===== config.mk =====
export PLATFORM = asap7
export DESIGN_NAME = sme_feeder
export DESIGN_NICKNAME = d
export VERILOG_FILES = /design/src/rtl/sme_feeder.sv
export SDC_FILE = /design/constraint.sdc
export NUM_CORES = 1
export LEC_CHECK = 0
export BUFFER_PORTS_ARGS = -buffer_cell BUFx2_ASAP7_75t_R
export CORE_ASPECT_RATIO = 1.2
export CORE_MARGIN = 0.5
export CORE_UTILIZATION = 51
export CORNER = TC
export CTS_BUF_LIST = BUFx16f_ASAP7_75t_R
export DETAILED_ROUTE_END_ITERATION = 8
export GPL_TIMING_DRIVEN = 0
export PLACE_DENSITY = 0.72
export SYNTH_ARGS = -nofsm -noshare
export SYNTH_HDL_FRONTEND = slang
export SYNTH_SLANG_ARGS = --single-unit

===== constraint.sdc =====
# times in ps, capacitances in fF
create_clock -name clk -period 360 [get_ports clk]
set_input_delay 72 -clock clk [delete_from_list [all_inputs] [get_ports clk]]
set_output_delay 72 -clock clk [all_outputs]
set_load 1 [all_outputs]

===== src/rtl/sme_feeder.sv =====
// Host-side driver for the string-matching engine: buffers a string and a pattern,
// streams them over the chardata/isstring/ispattern link and captures the engine result.
module sme_feeder #(
  parameter int STR_MAX = 32,
  parameter int PAT_MAX = 8,
  parameter int TIMEOUT = 1023
) (
  input  logic       clk,
  input  logic       reset,
  input  logic       wr_en,
  input  logic       wr_sel,
  input  logic [4:0] wr_addr,
  input  logic [7:0] wr_data,
  input  logic [5:0] str_len,
  input  logic [3:0] pat_len,
  input  logic       send_str,
  input  logic       start,
  output logic       busy,
  output logic [7:0] chardata,
  output logic       isstring,
  output logic       ispattern,
  input  logic       valid,
  input  logic       match,
  input  logic [4:0] match_index,
  output logic       res_valid,
  output logic       res_match,
  output logic [4:0] res_index,
  output logic       res_timeout
);

  typedef enum logic [2:0] {
    ST_IDLE     = 3'd0,
    ST_SEND_STR = 3'd1,
    ST_SEND_PAT = 3'd2,
    ST_WAIT     = 3'd3,
    ST_REPORT   = 3'd4
  } state_t;

  localparam logic [5:0] STR_MAX_C = 6'(STR_MAX);
  localparam logic [3:0] PAT_MAX_C = 4'(PAT_MAX);
  localparam logic [9:0] TIMEOUT_C = 10'(TIMEOUT);

  state_t     state_r;
  logic [5:0] idx_r;
  logic [5:0] str_len_r;
  logic [3:0] pat_len_r;
  logic [9:0] wdog_r;

  logic [7:0] str_buf_r [STR_MAX];
  logic [7:0] pat_buf_r [PAT_MAX];

  logic       wr_ok_s;
  logic       start_ok_s;
  logic       send_str_eff_s;
  logic [5:0] str_len_eff_s;
  logic [3:0] pat_len_eff_s;
  logic [7:0] first_str_s;
  logic [7:0] first_pat_s;
  logic [7:0] str_char_s;
  logic [7:0] pat_char_s;

  // Job qualification, length clamping and char selection for the sender.
  always_comb begin
    wr_ok_s        = wr_en && (state_r == ST_IDLE);
    start_ok_s     = start && (state_r == ST_IDLE) && (pat_len != 4'd0);
    send_str_eff_s = send_str && (str_len != 6'd0);
    str_len_eff_s  = (str_len > STR_MAX_C) ? STR_MAX_C : str_len;
    pat_len_eff_s  = (pat_len > PAT_MAX_C) ? PAT_MAX_C : pat_len;
    // A write landing on the start edge must already be visible in the first char.
    first_str_s    = (wr_ok_s && !wr_sel && (wr_addr == 5'd0)) ? wr_data : str_buf_r[0];
    first_pat_s    = (wr_ok_s && wr_sel && (wr_addr[2:0] == 3'd0)) ? wr_data : pat_buf_r[0];
    str_char_s     = str_buf_r[idx_r[4:0]];
    pat_char_s     = pat_buf_r[idx_r[2:0]];
  end

  // Character buffers; deliberately not reset so contents survive between jobs.
  always_ff @(posedge clk) begin
    if (wr_ok_s) begin
      if (wr_sel) begin
        pat_buf_r[wr_addr[2:0]] <= wr_data;
      end else begin
        str_buf_r[wr_addr] <= wr_data;
      end
    end
  end

  // Job sequencer with registered link and result outputs.
  always_ff @(posedge clk or negedge reset) begin
    if (!reset) begin
      state_r     <= ST_IDLE;
      idx_r       <= 6'd0;
      str_len_r   <= 6'd0;
      pat_len_r   <= 4'd0;
      wdog_r      <= 10'd0;
      busy        <= 1'b0;
      chardata    <= 8'd0;
      isstring    <= 1'b0;
      ispattern   <= 1'b0;
      res_valid   <= 1'b0;
      res_match   <= 1'b0;
      res_index   <= 5'd0;
      res_timeout <= 1'b0;
    end else begin
      case (state_r)
        ST_IDLE: begin
          if (start_ok_s) begin
            busy      <= 1'b1;
            str_len_r <= str_len_eff_s;
            pat_len_r <= pat_len_eff_s;
            idx_r     <= 6'd1;
            if (send_str_eff_s) begin
              state_r  <= ST_SEND_STR;
              isstring <= 1'b1;
              chardata <= first_str_s;
            end else begin
              state_r   <= ST_SEND_PAT;
              ispattern <= 1'b1;
              chardata  <= first_pat_s;
            end
          end
        end
        ST_SEND_STR: begin
          if (idx_r == str_len_r) begin
            state_r   <= ST_SEND_PAT;
            isstring  <= 1'b0;
            ispattern <= 1'b1;
            chardata  <= pat_buf_r[0];
            idx_r     <= 6'd1;
          end else begin
            chardata <= str_char_s;
            idx_r    <= idx_r + 6'd1;
          end
        end
        ST_SEND_PAT: begin
          if (idx_r == {2'b00, pat_len_r}) begin
            state_r   <= ST_WAIT;
            ispattern <= 1'b0;
            chardata  <= 8'd0;
            wdog_r    <= 10'd0;
          end else begin
            chardata <= pat_char_s;
            idx_r    <= idx_r + 6'd1;
          end
        end
        ST_WAIT: begin
          // An engine answer on the expiry edge still counts as a real result.
          if (valid) begin
            state_r     <= ST_REPORT;
            res_valid   <= 1'b1;
            res_match   <= match;
            res_index   <= match_index;
            res_timeout <= 1'b0;
          end else if (wdog_r == TIMEOUT_C) begin
            state_r     <= ST_REPORT;
            res_valid   <= 1'b1;
            res_match   <= 1'b0;
            res_index   <= 5'd0;
            res_timeout <= 1'b1;
          end else begin
            wdog_r <= wdog_r + 10'd1;
          end
        end
        ST_REPORT: begin
          state_r   <= ST_IDLE;
          res_valid <= 1'b0;
          busy      <= 1'b0;
        end
        default: begin
          state_r   <= ST_IDLE;
          busy      <= 1'b0;
          isstring  <= 1'b0;
          ispattern <= 1'b0;
          chardata  <= 8'd0;
          res_valid <= 1'b0;
        end
      endcase
    end
  end

endmodule


# ---- Word level (Yosys, flattened, before mapping)
# Memories as Yosys holds them, arrays and structs flattened.
# Index checks and enable logic that the tools add are counted.
dict set report totals {
  out_inout_bits 19
  mem_count 2
  in_bits 36
  ram_bits 320
  ff_bits 48
  word_cells 119
}
dict set report op_classes {
  n_eq_ne 16
  n_addsub 2
  n_bitwise 4
  reduce_logical 31
  n_lt_le_gt_ge 2
  n_mux 49
}
# name depth width rd rd_ports_with_merged_regs wr line
set memory_table {}
lappend memory_table {str_buf_r 32 8 2 0 1 49} ;# logic [7:0] str_buf_r [STR_MAX];
lappend memory_table {pat_buf_r 8 8 2 0 1 50} ;# logic [7:0] pat_buf_r [PAT_MAX];
# operator n
set ops {}
lappend ops {{two-way mux 8 bit} 6}
lappend ops {{case mux 8 bit (4 select lines)} 1}
lappend ops {{two-way mux 10 bit} 3}
lappend ops {{two-way mux 6 bit} 4}
lappend ops {{case mux 10 bit (2 select lines)} 1}
lappend ops {{two-way mux 1 bit} 19}
lappend ops {{case mux 6 bit (3 select lines)} 1}
lappend ops {{inequality test 2 bit (second input constant)} 8}
lappend ops {{two-way mux 3 bit} 5}
lappend ops {{case mux 3 bit (4 select lines)} 1}
lappend ops {{AND reduction 4 bit} 3}
lappend ops {{adder 10 x 1 -> 10 bit (second input constant)} 1}
lappend ops {{== test 10 bit (second input constant)} 1}
lappend ops {{two-way mux 5 bit} 2}
lappend ops {{AND reduction 2 bit} 5}
lappend ops {{OR reduction 3 bit} 3}
lappend ops {{logical AND 1 bit} 8}
lappend ops {{adder 6 x 1 -> 6 bit (second input constant)} 1}
lappend ops {{== test 3 x 2 -> 1 bit (second input constant)} 2}
lappend ops {{== test 6 x 4 -> 1 bit} 1}
lappend ops {{== test 6 bit} 1}
lappend ops {{> comparator 6 bit (second input constant)} 1}
lappend ops {{zero test 3 bit} 2}
lappend ops {{nonzero test 6 bit} 1}
lappend ops {{18 further kinds} 23}

# ---- Logic depth before layout (Yosys ltp)
# Gate-level depths: netlist (run 1).
dict set report depth {
  ltp_word 8
  mapped_depth 10
  depth_no_buf 8
}

# ---- Least setup slack after synthesis (run 1)
# Ideal clock, no wire load.
dict set report synth_timing {
  path_type {flip-flop to flip-flop}
  start {reg wdog_r[0]}
  end {reg wdog_r[6]}
  synth_period_minus_slack_ps 361.5
  path_slack_ps -1.5
  t_arrival_ps 342.6
  path_stages_with_launch 10
  t_required_ps 341.1
  n_path_buf 1
  setup_ps 18.9
  path_cell_list {DFFASRHQNx1 OR4x1 OR4x1 OR5x1 AND2x4 INVx6 OR4x1 BUFx6f AO21x1 OA21x2}
}
dict set report synth_via {
  elab_chain_cells 4
  elab_cells_between_ends 7
  cone_classes {add/sub (1); eq/ne (2); mux (3); reduce/logical (1)}
}
# item line
set synth_rtl {}
lappend synth_rtl {{from (decl)} 47} ;# logic [9:0] wdog_r;
lappend synth_rtl {{from (signal assigned)} 160} ;# wdog_r <= wdog_r + 10'd1;
lappend synth_rtl {{adder 10 x 1 -> 10 bit} 160}
lappend synth_rtl {{two-way mux 10 bit} 153} ;# end else if (wdog_r == TIMEOUT_C) begin
lappend synth_rtl {{two-way mux 10 bit} 147} ;# if (valid) begin
lappend synth_rtl {{case mux 10 bit (2 select lines)} 104} ;# case (state_r)
# Several ways; a longest one is shown, not always the timed one. The select of a mux whose other input is x is not followed.
# A chain may end at the register's enable or synchronous reset.

# ---- Final worst setup path (run 1)
dict set report layout_timing {
  start {reg state_r[2]}
  end {reg chardata[5]}
}
dict set report layout_via {
  elab_chain_cells 8
  elab_cells_between_ends 21
  cone_classes {eq/ne (5); mux (5); bitwise (1); reduce/logical (10)}
}
# item line
set layout_rtl {}
lappend layout_rtl {{from (decl)} 43} ;# state_t state_r;
lappend layout_rtl {{from (signal assigned)} 90} ;# state_r <= ST_IDLE;
lappend layout_rtl {{from (signal assigned)} 112} ;# state_r <= ST_SEND_STR;
lappend layout_rtl {{from (signal assigned)} 116} ;# state_r <= ST_SEND_PAT;
lappend layout_rtl {{zero test 3 bit} {64, 65, 104}}
lappend layout_rtl {{logical AND 1 bit} 64} ;# wr_ok_s = wr_en && (state_r == ST_IDLE);
lappend layout_rtl {{logical AND 1 bit, on equally long branches (2 in series)} {71, 70}}
lappend layout_rtl {{two-way mux 8 bit, on equally long branches} {71, 70}}
lappend layout_rtl {{two-way mux 8 bit} 111} ;# if (send_str_eff_s) begin
lappend layout_rtl {{two-way mux 8 bit} 106} ;# if (start_ok_s) begin
lappend layout_rtl {{case mux 8 bit (4 select lines)} 104}
lappend layout_rtl {{to (signal assigned)} 114} ;# chardata <= first_str_s;
lappend layout_rtl {{to (signal assigned)} 118} ;# chardata <= first_pat_s;
lappend layout_rtl {{to (signal assigned)} 127} ;# chardata <= pat_buf_r[0];
lappend layout_rtl {{to (decl)} 19} ;# output logic [7:0] chardata,
# Several ways; a longest one is shown, not always the timed one. The select of a mux whose other input is x is not followed.

==> results of run 1 <==
## cells by family (layout without fill, tap and decap cells)
group                  Yosys count  count (layout)  share of synthesized area [%]
buffers and inverters          361             475                           8.31
flip-flops                     368             368                           43.4
other                            1              48                         0.0170
XOR/XNOR                        10              10                          0.625
AND/OR/NAND/NOR                713             713                           24.8
AO/OA/AOI/OAI                  582             582                           22.8
## worst max-delay path by stage
stage | startpoint | endpoint | cells after the start | slack (ps)
floorplan | wdog_r[0]$_DFFE_PN0P_ | wdog_r[6]$_DFFE_PN0P_ | 9 | -1
global placement | idx_r[1]$_DFFE_PN0P_ | chardata[1]$_DFFE_PN0P_ | 8 | -54
detailed placement | idx_r[2]$_DFFE_PN0P_ | chardata[1]$_DFFE_PN0P_ | 8 | -52
CTS | idx_r[1]$_DFFE_PN0P_ | chardata[1]$_DFFE_PN0P_ | 9 | -0.01
global route | idx_r[0]$_DFFE_PN0P_ | isstring$_DFFE_PN0P_ | 8 | -6
finish | state_r[2]$_DFFE_PN0P_ | chardata[5]$_DFFE_PN0P_ | 9 | -0.9
## repair_timing
action                                  in CTS  in global routing
endpoints found under the setup margin     260                 94
resized for setup                           70                 48
cloned                                       0                  1
hold endpoints to repair                     0                  0
setup buffers                               11                 24
pin swaps                                    4                  7
## registers in the layout, summed over array words and instances (netlist names)
signal / flops
busy: 1
chardata: 8
idx_r: 6
ispattern: 1
isstring: 1
pat_buf_r: 64
pat_len_r: 4
res_index: 5
res_match: 1
res_timeout: 1
res_valid: 1
state_r: 3
str_buf_r: 256
str_len_r: 6
wdog_r: 10
## cell type report
type,instances,area [um2],area share [%]
Buffer,151,13.6,4.82
Clock buffer,22,7.06,2.50
Clock inverter,14,0.977,0.346
Inverter,202,8.97,3.18
Multi-Input combinational cell,1305,126,44.5
Sequential cell,368,112,39.6
Tap cell,180,5.25,1.86
Tie cell,48,2.10,0.745
Timing Repair Buffer,86,6.97,2.47
## stage by stage
step / util, % / hold WS [ps]
after floorplan: - / 50.8
after global placement: 54.0 / 58.9
after detailed placement: 54.0 / 59.4
after CTS: 56.2 / 16.3
after global routing: 56.8 / 17.8
final: 56.8 / 19.8
## layer usage
metal	vias up	wire, um	GRT usage (%)
M1	7013	-	-
M2	10674	2340	33.6
M3	1428	3590	32.9
M4	149	833	2.97
M5	4	162	2.54
M6	0	4	0
M7	-	0	0
## where the power goes
part	internal, mW	total, mW	switching [mW]	leakage (nW)
clock	0.435	0.873	0.438	12.3
combinational	1.13	2.20	1.07	161
sequential	1.77	2.02	0.251	77.2
## worst register-to-register path, stage by stage (launching register included)
cell and delay [ps]:
DFFASRHQNx1 55, BUFx3 30, NAND2x1 24, OR5x1 49, BUFx3 29, BUFx2 38, OA21x2 35, AO21x1 22
OR4x1 44, OA22x2 30
## placed cells by master, fill, tap and decap left out, types with 6 or more instances in the layout
cell type / netlist / final
DFFHQNx1: 320 / 320
AND4x1: 12 / 9
AO22x1: 10 / 10
XOR2x2: 8 / 8
AO21x2: 7 / 7
OA21x2: 44 / 44
INVx3: 0 / 6
OR3x1: 35 / 35
OR4x1: 47 / 42
DFFASRHQNx1: 48 / 48
AND2x2: 18 / 14
AO21x1: 323 / 323
OA211x2: 152 / 152
AO32x1: 11 / 11
AND3x1: 24 / 24
OR2x2: 8 / 8
OR5x1: 6 / 6
BUFx16f: 0 / 22
BUFx4f: 6 / 11
OA22x2: 7 / 7
BUFx6f: 1 / 18
NOR2x1: 337 / 316
OAI21x1: 11 / 11
BUFx3: 34 / 76
BUFx2: 118 / 130
INVx1: 201 / 201
TIEHIx1: 1 / 48
NAND2x1: 222 / 221
AO33x2: 9 / 9
NOR2x2: 0 / 21
==> flow_summary_export.csv, run 1 <==
group,metric,value,unit
floorplan,die_h,25.6,um
worst_hold_path,hp-class,"in2reg",
timing,finalWorstSetupSlack,-0.910,ps
clock_tree,cts_tree,"built",
setup_path,cpMostUsedCell,"BUFx3",
clock_tree,cts_inserted_buffers,20,
timing,finalCritPeriodShare,100,%
synthesis,synth.distinct_cells,37,
clock_tree,postCtsHoldBufs,0,
route,drc,0,
power_and_ir_drop,power.total,5.09,mW
global_route,track_usage,14.9,%
clock_tree,htreeDepth,1,
floorplan,pin_count,55,
setup_path,path_cells,"BUFx3 > NAND2x1 > OR5x1 > BUFx3 > BUFx2 > OA21x2 > AO21x1 > OR4x1 > OA22x2",
setup_path,r2r_slack,-0.9,ps
outcome,violations,"setup timing",
floorplan,die_area,550,um2
setup_path,r2r_cells,9,
global_route,grt_max_degree,49,
setup_path,path_buf_inv,3,
clock_tree,clock_sinks,368,
timing,hold_viol,0,
synthesis,synth_top_cells_by_count,"NOR2x1, AO21x1, DFFHQNx1",
power_and_ir_drop,power.leakage,250,nW
layout,antenna_cells,0,
route,viasPerCell,8.11,
setup_path,crit_required,429,ps
synthesis,synth_ff_type,"DFFHQNx1",
synthesis,yosys.area.top_type,"DFFHQNx1",
synthesis,netlist.area_leader.share,36.3,%
setup_path,worstPathMaxFanout,10,
place,post-place-ws,-51.6,ps
layout,area_growth,9.80,%
worst_hold_path,min_from,"match_index[3]",
global_route,grt_overflow,0,
synthesis,yosys-top-cells-area,"DFFHQNx1, NOR2x1, AO21x1",
clock_tree,clk_pin_slew,17,ps
synthesis,synthArstFlopShare,13.0,%
timing,skew,8.38,ps
clock_tree,insertion_delay,79,ps
synthesis,yosysWarningCount,1,
synthesis,yosys_register_bits,368,
timing,slew_viol_final,0,
setup_path,slowest_stage,"DFFASRHQNx1",
route,drt-total-wl,6930,um
floorplan,die_x,21.5,um
global_route,grt_first_pass_wirelength,9890,um
route,final_antenna_net_count,0,
layout,final_cells,2376,
setup_path,path_delay_family,"simple AND/OR/NAND/NOR gates",
timing,rsz0062_at_grt,"true",
clock_tree,clockBufferDepth,3,
worst_hold_path,hold_end,"res_index[3]$_DFFE_PN0P_",
layout,final_layout_size_suffix_gt1_share,25.6,%
place,place_area,268,um2
place,place_inst,2312,
synthesis,netlist_instances,2035,
route,via_count,19268,
route,wl_per_cell,2.92,um
timing,slew-limit-headroom,30.4,%
timing,setup_viol,2,
synthesis,syn_area_per_cell,0.126,um2
route,firstDrtPassIters,4,
worst_hold_path,hold_depth,2,
floorplan,rows,90,
layout,fin_area,282,um2
synthesis,synth_most_common_cell,"NOR2x1",
setup_path,cp.arrival,430,ps
timing,fin_crit,361,ps
setup_path,reg2reg_from,"state_r[2]$_DFFE_PN0P_",
global_route,grt_pass1_vias,16725,
setup_path,cp_slowest_stage_delay,55,ps
place,port_buffers,50,
power_and_ir_drop,ir_drop,7700,uV
synthesis,ys_seq_area_share,43.4,%
setup_path,reg2reg_to,"chardata[5]$_DFFE_PN0P_",
setup_path,crit_path_end_kind,"flop",
synthesis,syn_area,257,um2
timing,worst_slew_pin_slew,223,ps
flow_run,drv_cap,0,
place,hpwl,4980,um
setup_path,critical_path_class,"reg2reg",
place,routabilityCongestion,0.665,
power_and_ir_drop,powerDensity,18100,nW/um2
timing,max_freq,2770,MHz
route,drt-initial-drc-count,574,
outcome,status,"complete, but fails checks",
layout,fill_cells,2602,
timing,finalSetupTns,-1.69,ps
clock_tree,cts-root-buf,"BUFx16f",
floorplan,core,496,um2
floorplan,initial_utilization,51.8,%
setup_path,startpoint_type,"flop",
layout,nNetsFinal,2218,
Note: power is estimated with default switching activity, not from simulation.
==> inputs of run 2 (changes only) <==
Settings changed: RECOVER_POWER from default to 50.
==> run 2 against run 1 <==
The run still ends with setup timing unresolved. Via count is the same. Wire length stayed put. Non-clock buffer count unchanged. Worst hold slack unchanged. Clock skew unchanged. Combinational power is essentially flat. Sequential power hardly changed. Power about the same. Largest power group unchanged. Highest routed layer unchanged.
==> flow_summary_export.csv, run 2 (synthesis gave the netlist of run 1 again) <==
group,metric,value,unit
setup_path,path_cells,"BUFx3 > NAND2x1 > OR5x1 > BUFx3 > BUFx2 > OA21x2 > AO21x1 > OR4x1 > OA22x2",
power_and_ir_drop,ir_drop,7700,uV
clock_tree,cts-root-buf,"BUFx16f",
floorplan,die_h,25.6,um
place,post-place-ws,-51.6,ps
setup_path,critical_path_class,"reg2reg",
floorplan,initial_utilization,51.8,%
power_and_ir_drop,power.total,5.09,mW
power_and_ir_drop,switching_share,34.5,%
timing,finalWorstSetupSlack,-0.910,ps
outcome,status,"complete, but fails checks",
timing,slew_viol_final,0,
floorplan,pin_count,55,
setup_path,reg2reg_from,"state_r[2]$_DFFE_PN0P_",
floorplan,rows,90,
layout,largest_reg_flops,256,
global_route,track_usage,14.9,%
setup_path,path_buf_inv,3,
timing,worst_slew_pin_slew,223,ps
global_route,grt_overflow,0,
place,routabilityCongestion,0.665,
clock_tree,clk_pin_slew,17,ps
clock_tree,cts_tree,"built",
timing,rsz0062_at_grt,"true",
setup_path,crit_path_end_kind,"flop",
layout,area_growth,9.80,%
power_and_ir_drop,p_sw,1.76,mW
layout,largest-register,"str_buf_r",
clock_tree,clock_sinks,368,
route,m4WireLength,833,um
route,final_antenna_net_count,0,
power_and_ir_drop,share_comb_of_total_power,43.2,%
setup_path,startpoint_type,"flop",
place,hpwl,4980,um
clock_tree,postCtsHoldBufs,0,
clock_tree,clockBufferDepth,3,
layout,final_util,56.8,%
global_route,use_m4,2.97,%
timing,max_freq,2770,MHz
route,firstDrtPassIters,4,
power_and_ir_drop,power.leakage,250,nW
route,wl_per_cell,2.92,um
route,drc,0,
outcome,violations,"setup timing",
setup_path,worstPathMaxFanout,10,
power_and_ir_drop,clkPwrFrac,17.1,%
global_route,m2_usage,33.6,%
setup_path,path_delay_family,"simple AND/OR/NAND/NOR gates",
flow_run,drv_cap,0,
timing,hold_viol,0,
global_route,grt_first_pass_wirelength,9890,um
power_and_ir_drop,powerDensity,18100,nW/um2
route,drt-total-wl,6930,um
floorplan,core,496,um2
clock_tree,cts_inserted_buffers,20,
power_and_ir_drop,p_int,3.33,mW
layout,antenna_cells,0,
timing,skew,8.38,ps
clock_tree,insertion_delay,79,ps
setup_path,cp.arrival,430,ps
setup_path,crit_required,429,ps
timing,setup_viol,2,
floorplan,die_x,21.5,um
layout,final_layout_size_suffix_gt1_share,25.6,%
timing,slew-limit-headroom,30.4,%
layout,nNetsFinal,2218,
floorplan,die_area,550,um2
setup_path,slowest_stage,"DFFASRHQNx1",
clock_tree,htreeDepth,1,
layout,final_cell_mix,"AO21x1, DFFHQNx1, NOR2x1, NAND2x1, INVx1",
worst_hold_path,min_from,"match_index[3]",
global_route,busiest_layer,"M2",
timing,holdWs,19.8,ps
timing,fin_crit,361,ps
setup_path,cp_slowest_stage_delay,55,ps
setup_path,crit_start,"state_r[2]$_DFFE_PN0P_",
setup_path,cpMostUsedCell,"BUFx3",
route,dr_wl_m3,3590,um
route,viasPerCell,8.11,
global_route,grt_max_degree,49,
global_route,gr-usage-m3,32.9,%
timing,finalCritPeriodShare,100,%
worst_hold_path,hp-class,"in2reg",
route,wl_m2,2340,um
global_route,grt_pass1_vias,16725,
power_and_ir_drop,p_seq_share,39.6,%
route,via_count,19268,
layout,layout_commonest_cell,"AO21x1",
place,port_buffers,50,
route,drt-initial-drc-count,574,
[run 2: cell count changes in the layout (fill, tap and decap cells not counted)]
cell / before / now
BUFx2: 130 / 131
BUFx3: 76 / 75
[run 2: power groups by stage]
stage | Combinational [mW] | Clock [mW] | Sequential (mW)
floorplan | 1.64 | 0 | 2.03
global placement | 2.00 | 0 | 2.06
detailed placement | 2.01 | 0 | 2.06
CTS | 2.08 | 0.871 | 2.02
global route | 2.25 | 0.905 | 2.03
finish | 2.20 | 0.873 | 2.02
[run 2: cell type report]
cell class                      instances  area, um2
Buffer                                151       13.6
Tap cell                              180       5.25
Multi-Input combinational cell       1305        126
Inverter                              202       8.97
Timing Repair Buffer                   86       6.95
Clock inverter                         14      0.977
Fill cell                            2600        214
Clock buffer                           22       7.06
Sequential cell                       368        112
Tie cell                               48       2.10
[run 2: path summary, 6_finish.rpt]
kind / cells past startpoint / endpoint / slack (ps)
worst max register to register: 9 / chardata[5]$_DFFE_PN0P_ / -0.9
worst max-delay path: 9 / chardata[5]$_DFFE_PN0P_ / -0.9
worst min-delay path: 2 / res_index[3]$_DFFE_PN0P_ / 20
max in group asynchronous: 1 / chardata[6]$_DFFE_PN0P_ / 274
min in group asynchronous: 1 / res_index[0]$_DFFE_PN0P_ / 32
worst min register to register: 1 / str_len_r[4]$_DFFE_PN0P_ / 59
[run 2: what timing repair did]
item                                    CTS  global route
gates cloned                              0             1
endpoints found under the hold margin     0             0
resized for setup                        70            48
endpoints found under the setup margin  260            94
pin swaps                                 4             7
setup buffers                            11            24
[run 2: worst register-to-register path, stage by stage, from the launching register on]
cell         delay (ps)
DFFASRHQNx1          55
BUFx3                30
NAND2x1              24
OR5x1                49
BUFx3                29
BUFx2                38
OA21x2               35
AO21x1               22
OR4x1                44
OA22x2               30
[run 2: metal layers]
layer / share of wire (%) / up-vias
M3: 52 / 1428
M6: 0.058 / 0
M1: - / 7013
M5: 2.3 / 4
M4: 12 / 149
M2: 34 / 10674
M7: 0 / -
[run 2: through the flow]
stage	setup TNS (ps)	std cells	area, um2
final	-1.69	2376	282
after global routing	-15.8	2376	282
after CTS	-0.0112	2358	279
after detailed placement	-7412	2312	268
after global placement	-7034	2312	268
after floorplan	-6.60	2082	259
==> inputs of run 3 (changes only) <==
Settings changed: CORE_UTILIZATION 51 to 50, PLACE_DENSITY 0.72 to 0.71.
==> run 3 against run 2 <==
The run still ends with setup timing unresolved. Sequential share of layout area up 0.25 points. Power shrank 0.59%. Sequential power barely moved. Clock power up 3.8%. Utilization decreased by 1.6 points.
==> flow_summary_export.csv, run 3 (synthesis gave the netlist of run 1 again) <==
group,metric,value,unit
timing,holdWs,19.2,ps
timing,finalWorstSetupSlack,-0.905,ps
route,drc,0,
timing,worst_slew_pin_slew,222,ps
clock_tree,postCtsHoldBufs,0,
global_route,grt_pass1_vias,16784,
global_route,grt_overflow,0,
clock_tree,cts-root-buf,"BUFx16f",
setup_path,critical_path_class,"reg2reg",
floorplan,die_area,560,um2
place,hpwl,5000,um
setup_path,cp_slowest_stage_delay,73,ps
setup_path,path_cells,"BUFx6f > BUFx3 > BUFx4f > OA211x2 > OR4x1 > AO22x1 > OA21x2 > OA22x2",
route,final_antenna_net_count,0,
setup_path,cp.arrival,426,ps
layout,layout_commonest_cell,"AO21x1",
layout,final_layout_size_suffix_gt1_share,25.0,%
timing,fin_crit,361,ps
layout,nNetsFinal,2206,
route,firstDrtPassIters,4,
timing,slew_viol_final,0,
route,viasPerCell,8.01,
layout,largest-register,"str_buf_r",
layout,antenna_cells,0,
timing,slew-limit-headroom,30.5,%
route,drt-total-wl,6910,um
clock_tree,insertion_delay,77,ps
setup_path,worstPathMaxFanout,10,
setup_path,startpoint_type,"flop",
layout,final_cell_mix,"AO21x1, DFFHQNx1, NOR2x1, NAND2x1, INVx1",
flow_run,drv_cap,0,
worst_hold_path,hp-class,"in2reg",
layout,largest_reg_flops,256,
layout,area_growth,9.10,%
clock_tree,cts_inserted_buffers,20,
floorplan,die_x,21.7,um
floorplan,die_h,25.8,um
place,post-place-ws,-53.1,ps
setup_path,slowest_stage,"DFFASRHQNx1",
place,port_buffers,50,
timing,finalCritPeriodShare,100,%
floorplan,rows,91,
clock_tree,htreeDepth,1,
timing,rsz0062_at_grt,"true",
clock_tree,cts_tree,"built",
outcome,violations,"setup timing",
power_and_ir_drop,power.leakage,247,nW
clock_tree,clock_sinks,368,
outcome,status,"complete, but fails checks",
timing,setup_viol,1,
setup_path,crit_required,426,ps
setup_path,crit_path_end_kind,"flop",
global_route,track_usage,14.6,%
route,wl_per_cell,2.92,um
clock_tree,clk_pin_slew,18,ps
route,via_count,18946,
timing,max_freq,2770,MHz
route,drt-initial-drc-count,394,
timing,skew,8.05,ps
layout,final_util,55.3,%
timing,finalSetupTns,-0.905,ps
global_route,grt_max_degree,49,
place,routabilityCongestion,0.630,
floorplan,core,507,um2
clock_tree,clockBufferDepth,3,
power_and_ir_drop,powerDensity,18100,nW/um2
timing,hold_viol,0,
global_route,grt_first_pass_wirelength,9980,um
floorplan,initial_utilization,50.7,%
floorplan,pin_count,55,
power_and_ir_drop,ir_drop,8060,uV
-- run 3: changes by cell type in the layout (fill, tap and decap cells not counted), sizes merged --
cell | before | now
INV | 216 | 214
BUF | 259 | 249
-- run 3: routing by layer --
layer,vias to the layer above,track usage (%),wire length (um)
M1,6989,-,-
M3,1355,32.1,3560
M2,10425,31.4,2320
M7,-,0.219,11
M6,4,0.0452,15
M5,14,2.87,191
M4,159,3.86,808
-- run 3: worst max-delay path: cells and delay by family, from the launching register on --
kind	cells	cell delay [ps]
buffers and inverters	3	103
and+or+nand+nor	1	38
DFF	1	73
AOI/OAI and AO/OA	4	128
-- run 3: layout make-up --
type	count	area [um2]
timing repair buffer	76	5.82
clock inverter	12	0.787
sequential	368	112
buffer	149	12.7
fill	2653	227
multi-input combinational	1305	125
inverter	202	8.97
tie	48	2.10
clock buffer	24	7.70
tap	182	5.31
-- run 3: path summary, 6_finish.rpt --
path | startpoint | end | slack, ps | cells after the start
worst max-delay path | idx_r[0]$_DFFE_PN0P_ | chardata[4]$_DFFE_PN0P_ | -0.9 | 8
worst min-delay path | match_index[3] | res_index[3]$_DFFE_PN0P_ | 19 | 2
worst max register to register | idx_r[0]$_DFFE_PN0P_ | chardata[4]$_DFFE_PN0P_ | -0.9 | 8
worst min register to register | pat_len_r[2]$_DFFE_PN0P_ | pat_len_r[2]$_DFFE_PN0P_ | 59 | 1
max in group asynchronous | reset | idx_r[3]$_DFFE_PN0P_ | 273 | 1
min in group asynchronous | reset | res_match$_DFFE_PN0P_ | 32 | 1
-- run 3: what timing repair did --
action,in CTS,in global routing
pin swaps,6,6
gates resized for setup,65,29
setup buffers,12,14
setup endpoints to repair,260,198
gates cloned,0,0
-- run 3: power by group --
part	internal, mW	switching [mW]
logic	1.08	1.05
clock network	0.470	0.436
registers	1.77	0.250
total	3.32	1.74
-- run 3: per-stage QoR --
step / std cells / total power [mW] / instance area (um2)
global placement: 2314 / 4.05 / 268
global route: 2366 / 5.16 / 280
finish: 2366 / 5.06 / 280
CTS: 2361 / 5.00 / 279
detailed placement: 2314 / 4.07 / 268
floorplan: 2082 / 3.67 / 259
